$ cat config.mk
export PLATFORM = ihp-sg13g2
export DESIGN_NAME = vga_mem_arbiter
export DESIGN_NICKNAME = d
export VERILOG_FILES = /design/src/rtl/vga_mem_arbiter.sv
export SDC_FILE = /design/constraint.sdc
export NUM_CORES = 1
export LEC_CHECK = 0
export BUFFER_PORTS_ARGS = -buffer_cell sg13g2_buf_1
export CAP_MARGIN = 40
export CORE_MARGIN = 20
export CORE_UTILIZATION = 49
export CTS_CLUSTER_DIAMETER = 80
export DETAILED_ROUTE_END_ITERATION = 6
export PLACE_DENSITY = 0.82
export SETUP_SLACK_MARGIN = 0.3
export SYNTH_ARGS = -nofsm -noshare
export SYNTH_HDL_FRONTEND = slang
export SYNTH_SLANG_ARGS = --single-unit
$ cat constraint.sdc
create_clock -name px_clk -period 1.6 [get_ports px_clk]
set_clock_uncertainty 0.05 [all_clocks]
set_input_delay 0.08 -clock px_clk [delete_from_list [all_inputs] [get_ports px_clk]]
set_output_delay 0.08 -clock px_clk [all_outputs]
set_load 0.03 [all_outputs]
$ cat src/rtl/vga_mem_arbiter.sv
// Round-robin arbiter that shares one synchronous character-memory read port
// among NREQ pixel-pipeline requesters. The read latency is a fixed 2 cycles.
module vga_mem_arbiter #(
    parameter int NREQ = 4,
    parameter int AW   = 8,
    parameter int DW   = 8
) (
    input  logic                 px_clk,
    input  logic                 reset,
    input  logic                 en,
    input  logic [NREQ-1:0]      req,
    input  logic [NREQ*AW-1:0]   req_addr,
    output logic [NREQ-1:0]      gnt,
    output logic [AW-1:0]        mem_addr,
    input  logic [DW-1:0]        mem_din,
    output logic [NREQ-1:0]      rvalid,
    output logic [DW-1:0]        rdata
);

    localparam int PW = $clog2(NREQ);

    logic [PW-1:0]   r_ptr;
    logic [NREQ-1:0] r_gnt;
    logic [NREQ-1:0] r_rvalid;
    logic [AW-1:0]   r_mem_addr;

    logic [NREQ-1:0] w_busy;
    logic [NREQ-1:0] w_elig;
    logic            w_any;
    logic [PW-1:0]   w_win;
    logic [PW-1:0]   w_cand;

    // A requester is busy only during its grant cycle; once its rvalid cycle
    // is under way it may win again at the edge that closes that cycle.
    assign w_busy = r_gnt;
    assign w_elig = req & ~w_busy & {NREQ{en}};

    // Scan ptr, ptr+1, ... ; the PW-bit add wraps naturally for NREQ=4.
    always_comb begin
        w_any  = 1'b0;
        w_win  = '0;
        w_cand = '0;
        for (int k = 0; k < NREQ; k++) begin
            w_cand = r_ptr + PW'(k);
            if (!w_any && w_elig[w_cand]) begin
                w_any = 1'b1;
                w_win = w_cand;
            end
        end
    end

    always_ff @(posedge px_clk or posedge reset) begin
        if (reset) begin
            r_ptr      <= '0;
            r_gnt      <= '0;
            r_rvalid   <= '0;
            r_mem_addr <= '0;
        end else begin
            r_rvalid <= r_gnt;
            if (w_any) begin
                r_gnt      <= NREQ'(1) << w_win;
                // Only the winner's slice is muxed, so idle slices never leak.
                r_mem_addr <= req_addr[w_win*AW +: AW];
                r_ptr      <= w_win + PW'(1);
            end else begin
                r_gnt <= '0;
            end
        end
    end

    assign gnt      = r_gnt;
    assign rvalid   = r_rvalid;
    assign mem_addr = r_mem_addr;
    assign rdata    = (|r_rvalid) ? mem_din : '0;

endmodule

==> results.toml, run 1 <==
[drt]
drtPass1Iterations = 4
routed-via-count = 1612
post_drt_wl_per_cell_um = 23.5
wirelength_mm = 6.79
detail-route-antenna-nets = 0
remaining_drc_errors = 0
route.detailed.vias_per_inst = 5.58
drt_first_iter_violations = 103

[worst_setup_path]
end_kind = "register"
critical_path.endpoint = "mem_addr[6]$_DFFE_PP0P_"
slowest_delay_ps = 210
critical_path_peak_fanout = 8
worst_setup_path_start_kind = "register"
ff2ff_setup_slack_ps = 240
rr_endpoint = "mem_addr[6]$_DFFE_PP0P_"
path_class = "register to register"
critical_path_cell_with_the_highest_stage_delay = "sg13g2_a221oi_1"
cp_cell_sequence = "nor2b_2, a22oi_1, a221oi_1, buf_2, buf_4, nor3_1, and2_1, or4_1"
reg2reg_start = "gnt[2]$_DFF_PP0_"
critical_path_arrival_ps = 1380
crit_path_start = "gnt[2]$_DFF_PP0_"
worst-r2r-cell-count = 8
critical_path_buf_inv_count = 2
worst_path_dominant_cell_family = "simple AND/OR/NAND/NOR gates"
worst_path_required_ps = 1620
cp.depth = 8

[global_routing]
antenna_found_initial = 0
first_global_vias = 1614
grtUsageTotal_pct = 7.47
overflow = 0
grt_max_degree = 9
grt_pass1_wl_mm = 10.2

[clock_tree]
tritoncts.num_buffers = 5
clk_pin_slew_ps = 40
cts_root_buf = "sg13g2_buf_4"
tritoncts = "built"
clkSinkCount = 18
insertion_delay_ps = 190
max-clock-path-buffers = 2
hold_buffers = 0
cts_htree_levels = 2

[sta]
max_freq_mhz = 735
finalCriticalPeriod_ps = 1360
finalSetupTns_ps = 0
worstMarginPinSlew_ps = 306
timing.final.setup_violations = 0
fin_worst_hold_slack_ps = 144
timing_max_transition_violations_final = 0
setup_repair_after_global_routing_missed_its_margin = "true"
fin_crit_sh_pct = 85.0
slew_headroom_pct = 87.8
fanout_violations = 0
report.final.hold_viol_count = 0

[cells_and_area]
share_of_layout_cells_above_drive_strength_1_pct = 16.6
nets = 336
multi_input_area_um2 = 1320
n_fill_cell = 248
area_growth_syn_to_layout_pct = 34.0
final-seq-area_um2 = 889
antennaDiodeCount = 0

[synth]
synth_top_cells_by_area = "sg13g2_dfrbpq_1 (35%), sg13g2_inv_1 (6.3%), sg13g2_a21oi_1 (5.5%), sg13g2_nand2_1 (4.9%), sg13g2_or4_1 (4.7%)"
synth_area_leader_cell = "sg13g2_dfrbpq_1"
synth-warning-count = 1
netlist-cell-type-count = 27
synth_ff_type = "sg13g2_dfrbpq_1"
postSynthRegisterBits = 18
netlist_area_before_placement_um2 = 2490
synth_top_area_share_pct = 35.3
synth.yosys.seq_area_share_pct = 35.3
syn_inst = 182
mean_cell_area_of_the_mapped_netlist_um2 = 13.7
mappedNetlistNets = 229

[floorplan]
placement_rows = 18
fp.dieW_um = 111
tapCellCount = 0
boundaryPins = 71
floorplan_core_area_um2 = 4830
initial_core_util_pct = 51.6
die_height_um = 111
die_area_um2 = 12400

[placed_design]
final_estimated_routing_congestion_in_global_placement = 0.602
dp_hpwl_mm = 5.03
portBuffers = 70

[pwr]
pwr_density_cell_nw_per_um2 = 692
power.leakage_uw = 0.113
vdd_drop_max_uv = 8130

[run]
max_cap_viol_count = 0

[worst_hold_path]
hp-class = "input port to register"

[status]
run_status = "finished clean"
-- tightest hold or removal path, cell delays in order --
cell	delay, ps
sg13g2_buf_1	100
sg13g2_nand2_2	100
sg13g2_a21oi_1	80
-- where the power goes --
group	switching, µW	internal (µW)
Sequential	73.7	852
Combinational	697	465
Clock	107	118
-- synthesized netlist by cell type (all sizes together), types with 8 or more instances --
master,instances
or4,8
o21ai,11
nor4,9
buf,10
a21o,8
and2,10
a21oi,18
inv,29
dfrbpq,18
nor2b,13
nand2,20
nor3,9
nand3,8
-- flip-flops by register name (all words and copies together) (netlist names) --
register	cells
gnt	4
mem_addr	8
r_ptr	2
rvalid	4
-- kinds of logic after synthesis --
kind of cell           Yosys count  synth area share, %
buffers and inverters           39                 14.4
AND/OR/NAND/NOR                 84                 32.9
flip-flops                      18                 35.3
AO/OA/AOI/OAI                   41                 17.3
-- final cells by class --
| type | instances | share of cell area, % |
|---|---|---|
| Clock buffer | 5 | 2.17 |
| Clock inverter | 2 | 0.326 |
| Inverter | 29 | 4.77 |
| Multi-Input combinational cell | 125 | 39.5 |
| Sequential cell | 18 | 26.6 |
| Timing Repair Buffer | 110 | 26.6 |
-- through the flow --
stage          setup slack (ps)  util (%)  cells  power (µW)  instance area (µm²)
6_report                    240      69.2    289        2310                 3340
5_1_grt                     170      69.2    289        2450                 3340
4_1_cts                     302      65.1    278        2190                 3150
3_5_place_dp                192      60.7    260        1850                 2930
3_3_place_gp                214      60.7    260        1830                 2930
2_1_floorplan               306         -    182        1740                 2490
-- cell usage in the layout (no fill, tap or decap), types with 9 or more instances in the layout --
| cell type | netlist | layout |
|---|---|---|
| sg13g2_dfrbpq_1 | 18 | 14 |
| sg13g2_a21oi_1 | 15 | 10 |
| sg13g2_and2_1 | 10 | 10 |
| sg13g2_inv_1 | 29 | 30 |
| sg13g2_nor2b_1 | 10 | 10 |
| sg13g2_buf_1 | 2 | 95 |
| sg13g2_buf_4 | 5 | 9 |
| sg13g2_nand2_1 | 17 | 17 |
| sg13g2_o21ai_1 | 11 | 11 |
-- how the worst min path moves through the flow --
stage | startpoint | to | slack (ps) | cells after the start
floorplan | en | r_ptr[1]$_DFFE_PP0P_ | 220 | 2
finish | en | r_ptr[0]$_DFFE_PP0P_ | 140 | 3
global route | reset | gnt[3]$_DFF_PP0_ | 170 | 2
global placement | gnt[1]$_DFF_PP0_ | rvalid[1]$_DFF_PP0_ | 150 | 0
detailed placement | gnt[1]$_DFF_PP0_ | rvalid[1]$_DFF_PP0_ | 150 | 0
CTS | req_addr[21] | mem_addr[5]$_DFFE_PP0P_ | 150 | 4
-- routing by layer --
metal / wire [µm] / GRT usage, %
Metal3: 2930 / 10.9
Metal2: 3420 / 20.2
Metal5: 0 / 0
Metal4: 437 / 0
-- repair_timing --
action | in CTS | in global routing
pin swaps | 3 | 19
setup buffers | 11 | 11
setup endpoints to repair | 8 | 17
resized for setup | 16 | 20
(Power assumes the default switching activity.)
==> run 2, diff against run 1 <==
--- a/config.mk
+++ b/config.mk
@@ -9,6 +9,7 @@
 export CAP_MARGIN = 40
 export CORE_MARGIN = 20
 export CORE_UTILIZATION = 49
+export CTS_BUF_LIST = sg13g2_buf_16
 export CTS_CLUSTER_DIAMETER = 80
 export DETAILED_ROUTE_END_ITERATION = 6
 export PLACE_DENSITY = 0.82
==> results.toml, run 2 (synthesis gave the netlist of run 1 again) <==
[floorplan]
boundaryPins = 71
initial_core_util_pct = 51.6
die_height_um = 111
tapCellCount = 0
floorplan_core_area_um2 = 4830
placement_rows = 18
die_area_um2 = 12400
fp.dieW_um = 111

[sta]
worstMarginPinSlew_ps = 304
timing_max_transition_violations_final = 0
setup_repair_after_global_routing_missed_its_margin = "true"
finalCriticalPeriod_ps = 1370
report.final.hold_viol_count = 0
max_freq_mhz = 729
slew_headroom_pct = 87.9
timing.final.setup_violations = 0
fin_crit_sh_pct = 85.7
finalSetupTns_ps = 0
fanout_violations = 0

[cells_and_area]
fin_util_pct = 72.4
final_common_cell = "sg13g2_buf_1"
layout.cells.most_common_list = "sg13g2_buf_1 (101), sg13g2_inv_1 (30), sg13g2_nand2_1 (17)"
n_fill_cell = 240
largest_register_ffs = 8
area_growth_syn_to_layout_pct = 40.4
postLayoutCellArea_um2 = 3500
antennaDiodeCount = 0
share_of_layout_cells_above_drive_strength_1_pct = 16.0
nets = 341

[placed_design]
placed_cell_area_um2 = 2930
dp_hpwl_mm = 5.03
portBuffers = 70
final_estimated_routing_congestion_in_global_placement = 0.602

[drt]
metal2_wire_length_mm = 3.51
metal3RoutedLength_mm = 3.09
routed-via-count = 1699
remaining_drc_errors = 0
route.detailed.vias_per_inst = 5.78
drt_first_iter_violations = 131
dr_wl_metal4_um = 582
detail-route-antenna-nets = 0
post_drt_wl_per_cell_um = 24.4
wirelength_mm = 7.18
drtPass1Iterations = 4

[clock_tree]
insertion_delay_ps = 130
clkSinkCount = 18
tritoncts = "built"
cts_root_buf = "sg13g2_buf_16"
cts_htree_levels = 2
tritoncts.num_buffers = 5
clk_pin_slew_ps = 20
max-clock-path-buffers = 2

[worst_setup_path]
path_class = "register to register"
critical_path_arrival_ps = 1340
cp_cell_sequence = "nand2b_2, o21ai_1, a221oi_1, buf_2, buf_4, nor4_1, or4_1"
worst_setup_path_start_kind = "register"
ff2ff_setup_slack_ps = 230
worst_path_dominant_cell_family = "simple AND/OR/NAND/NOR gates"
critical_path_cell_with_the_highest_stage_delay = "sg13g2_nor4_1"
end_kind = "register"
critical_path_peak_fanout = 8
critical_path_buf_inv_count = 2
worst_path_required_ps = 1570
slowest_delay_ps = 200

[pwr]
pwr-share-seq_pct = 34.2
power_report.internal_total_uw = 1760
clockPowerShare_pct = 22.7
vdd_drop_max_uv = 5800
net-switching-power_uw = 959
combinationalPowerShare_pct = 43.0
pwr_density_cell_nw_per_um2 = 777
power.switching_fraction_pct = 35.2
power.leakage_uw = 0.107

[global_routing]
grt_pass1_wl_mm = 10.7
overflow = 0
first_global_vias = 1641
grt_max_degree = 9
grtUsageTotal_pct = 7.90
antenna_found_initial = 0

[run]
max_cap_viol_count = 0

[worst_hold_path]
hp-class = "register to register"

[status]
run_status = "finished clean"
==> run 2: cell count changes in the layout (fill, tap and decap cells not counted), moves of 2 or more <==
cell / previous run / this run
sg13g2_a21oi_2: 8 / 11
sg13g2_buf_16: 0 / 5
sg13g2_a21oi_1: 10 / 7
sg13g2_buf_4: 9 / 2
sg13g2_buf_1: 95 / 101
sg13g2_buf_2: 8 / 10
==> run 2: stage by stage <==
| step | std cells | total power, µW | setup slack [ps] | hold slack, ps |
|---|---|---|---|---|
| final | 294 | 2720 | 229 | 164 |
| after global routing | 294 | 2860 | 174 | 171 |
| after CTS | 282 | 2580 | 301 | 157 |
| after detailed placement | 260 | 1850 | 192 | 155 |
| after global placement | 260 | 1830 | 214 | 150 |
| after floorplan | 182 | 1740 | 306 | 216 |
==> run 2: power groups by stage <==
stage               Combinational, µW  Clock (µW)  Sequential, µW
floorplan                         696           0            1050
detailed placement                931           0             917
global route                     1270         643             949
global placement                  920           0             914
CTS                              1040         620             917
finish                           1170         619             931
==> run 2: final timing paths <==
kind	from	to	depth (start not counted)
worst max-delay path	gnt[1]$_DFF_PP0_	mem_addr[3]$_DFFE_PP0P_	7
worst min-delay path	gnt[1]$_DFF_PP0_	rvalid[1]$_DFF_PP0_	0
worst max register to register	gnt[1]$_DFF_PP0_	mem_addr[3]$_DFFE_PP0P_	7
worst min register to register	gnt[1]$_DFF_PP0_	rvalid[1]$_DFF_PP0_	0
max in group asynchronous	reset	mem_addr[4]$_DFFE_PP0P_	3
min in group asynchronous	reset	gnt[3]$_DFF_PP0_	2
==> run 2: layer usage <==
metal   share of wire [%]  vias up  global-route usage [%]
Metal1                  -      850                       -
Metal2                 49      746                    21.8
Metal3                 43      103                    11.2
Metal5                  0        -                       0
Metal4                8.1        0                       0
==> run 2: area by class of cell <==
| cell class | instances | area, µm² | area share, % |
|---|---|---|---|
| clock buffer | 5 | 227 | 6.48 |
| clock inverter | 2 | 10.9 | 0.311 |
| inverter | 29 | 160 | 4.56 |
| multi-input combinational | 125 | 1320 | 37.6 |
| sequential | 18 | 889 | 25.4 |
| timing repair buffer | 115 | 900 | 25.7 |
==> run 2: timing repair <==
| item | CTS | global route |
|---|---|---|
| endpoints found under the setup margin | 8 | 17 |
| gates resized for setup | 11 | 23 |
| pin swaps | 4 | 24 |
| gates cloned | 0 | 0 |
| hold buffers | 0 | 0 |
| setup buffers | 15 | 12 |
==> run 3, diff against run 2 <==
--- a/config.mk
+++ b/config.mk
@@ -12,7 +12,7 @@
 export CTS_BUF_LIST = sg13g2_buf_16
 export CTS_CLUSTER_DIAMETER = 80
 export DETAILED_ROUTE_END_ITERATION = 6
-export PLACE_DENSITY = 0.82
+export PLACE_DENSITY = 0.9
 export SETUP_SLACK_MARGIN = 0.3
 export SYNTH_ARGS = -nofsm -noshare
 export SYNTH_HDL_FRONTEND = slang
==> results.toml, run 3 (synthesis gave the netlist of run 1 again) <==
[status]
run_status = "finished clean"

[worst_hold_path]
cells_on_worst_hold_path = 0
holdCritStartpoint = "gnt[3]$_DFF_PP0_"
hp-class = "register to register"
hold-path-endpoint = "rvalid[3]$_DFF_PP0_"

[global_routing]
antenna_found_initial = 0
grtUsageTotal_pct = 7.43
grt_max_degree = 9
overflow = 0
grt_pass1_wl_mm = 10.1
first_global_vias = 1541

[floorplan]
floorplan_core_area_um2 = 4830
boundaryPins = 71
fp.dieW_um = 111
placement_rows = 18
initial_core_util_pct = 51.6
die_height_um = 111
tapCellCount = 0
die_area_um2 = 12400

[clock_tree]
tritoncts.num_buffers = 5
tritoncts = "built"
clkSinkCount = 18
insertion_delay_ps = 130
cts_htree_levels = 2
clk_pin_slew_ps = 20
max-clock-path-buffers = 2
cts_root_buf = "sg13g2_buf_16"

[drt]
remaining_drc_errors = 0
route.detailed.vias_per_inst = 5.45
post_drt_wl_per_cell_um = 23.3
drtPass1Iterations = 4
wirelength_mm = 6.67
routed-via-count = 1558
detail-route-antenna-nets = 0
drt_first_iter_violations = 88

[worst_setup_path]
critical_path_arrival_ps = 1320
end_kind = "register"
ff2ff_setup_slack_ps = 240
worst_path_required_ps = 1560
rr_endpoint = "mem_addr[3]$_DFFE_PP0P_"
worst-r2r-cell-count = 8
critical_path_peak_fanout = 6
path_class = "register to register"
reg2reg_start = "r_ptr[0]$_DFFE_PP0P_"
worst_setup_path_start_kind = "register"

[pwr]
power.leakage_uw = 0.110
vdd_drop_max_uv = 7380
p_total_uw = 2700
pwr_density_cell_nw_per_um2 = 775

[sta]
timing.final.setup_violations = 0
finalSetupTns_ps = 0
setup_repair_after_global_routing_missed_its_margin = "true"
finalCriticalPeriod_ps = 1360
worstMarginPinSlew_ps = 339
timing_max_transition_violations_final = 0
slew_headroom_pct = 86.5
fanout_violations = 0
report.final.hold_viol_count = 0
fin_crit_sh_pct = 85.1
fin_ws_ps = 239
max_freq_mhz = 735
fin_worst_hold_slack_ps = 172

[placed_design]
placement.setup.worst_slack_ps = 155
portBuffers = 70
dp_hpwl_mm = 5.11
final_estimated_routing_congestion_in_global_placement = 0.559

[cells_and_area]
area_growth_syn_to_layout_pct = 39.8
n_fill_cell = 230
layout.cells.most_common_list = "sg13g2_buf_1 (91), sg13g2_inv_1 (30), sg13g2_nand2_1 (17)"
share_of_layout_cells_above_drive_strength_1_pct = 16.1
antennaDiodeCount = 0
nets = 333
final_common_cell = "sg13g2_buf_1"
largest_register_ffs = 8

[run]
max_cap_viol_count = 0
==> run 3: where the power goes <==
group	internal, µW	switching, µW
Clock	458	153
Combinational	467	692
Sequential	855	77.6
==> run 3: how the worst max path moves through the flow <==
| stage | start | endpoint | slack (ps) |
|---|---|---|---|
| final | r_ptr[0]$_DFFE_PP0P_ | mem_addr[3]$_DFFE_PP0P_ | 240 |
| after global routing | gnt[2]$_DFF_PP0_ | mem_addr[3]$_DFFE_PP0P_ | 170 |
| after CTS | gnt[1]$_DFF_PP0_ | mem_addr[4]$_DFFE_PP0P_ | 280 |
| after detailed placement | en | mem_addr[7]$_DFFE_PP0P_ | 150 |
| after global placement | r_ptr[1]$_DFFE_PP0P_ | mem_addr[0]$_DFFE_PP0P_ | 200 |
| after floorplan | gnt[3]$_DFF_PP0_ | mem_addr[2]$_DFFE_PP0P_ | 310 |
==> run 3: cell type report <==
| type | count | area [µm²] | share of cell area (%) |
|---|---|---|---|
| inverters | 29 | 160 | 4.58 |
| clock buffers | 5 | 227 | 6.50 |
| clock inverters | 2 | 10.9 | 0.312 |
| repair buffers | 107 | 894 | 25.7 |
| flip-flops and latches | 18 | 889 | 25.5 |
| multi-input cells | 125 | 1310 | 37.5 |
==> run 3: per-stage QoR <==
step | instance area, µm² | cells | utilization (%)
3_3_place_gp | 2960 | 263 | 61.2
5_1_grt | 3490 | 286 | 72.1
2_1_floorplan | 2490 | 182 | -
4_1_cts | 3340 | 280 | 69.1
6_report | 3490 | 286 | 72.1
3_5_place_dp | 2960 | 263 | 61.2
==> run 3: per-layer routing <==
metal	track usage [%]	wire length, µm	share of wire (%)
Metal5	0	0	0
Metal2	19.1	3450	52
Metal4	0.275	232	3.5
Metal3	11.4	2990	45
==> run 3: repair_timing <==
item	CTS	global route
hold buffers	0	0
setup endpoints to repair	9	22
pin swaps	15	22
gates resized for setup	19	15
cloned	0	0
setup buffers	10	6
==> run 3: critical path, cell delays in order, from the launching register on <==
cell	delay, ps
sg13g2_dfrbpq_1	210
sg13g2_nor2b_2	90
sg13g2_a21oi_1	110
sg13g2_o21ai_1	160
sg13g2_buf_2	130
sg13g2_a21oi_2	110
sg13g2_buf_4	120
sg13g2_and2_1	70
sg13g2_or4_1	190
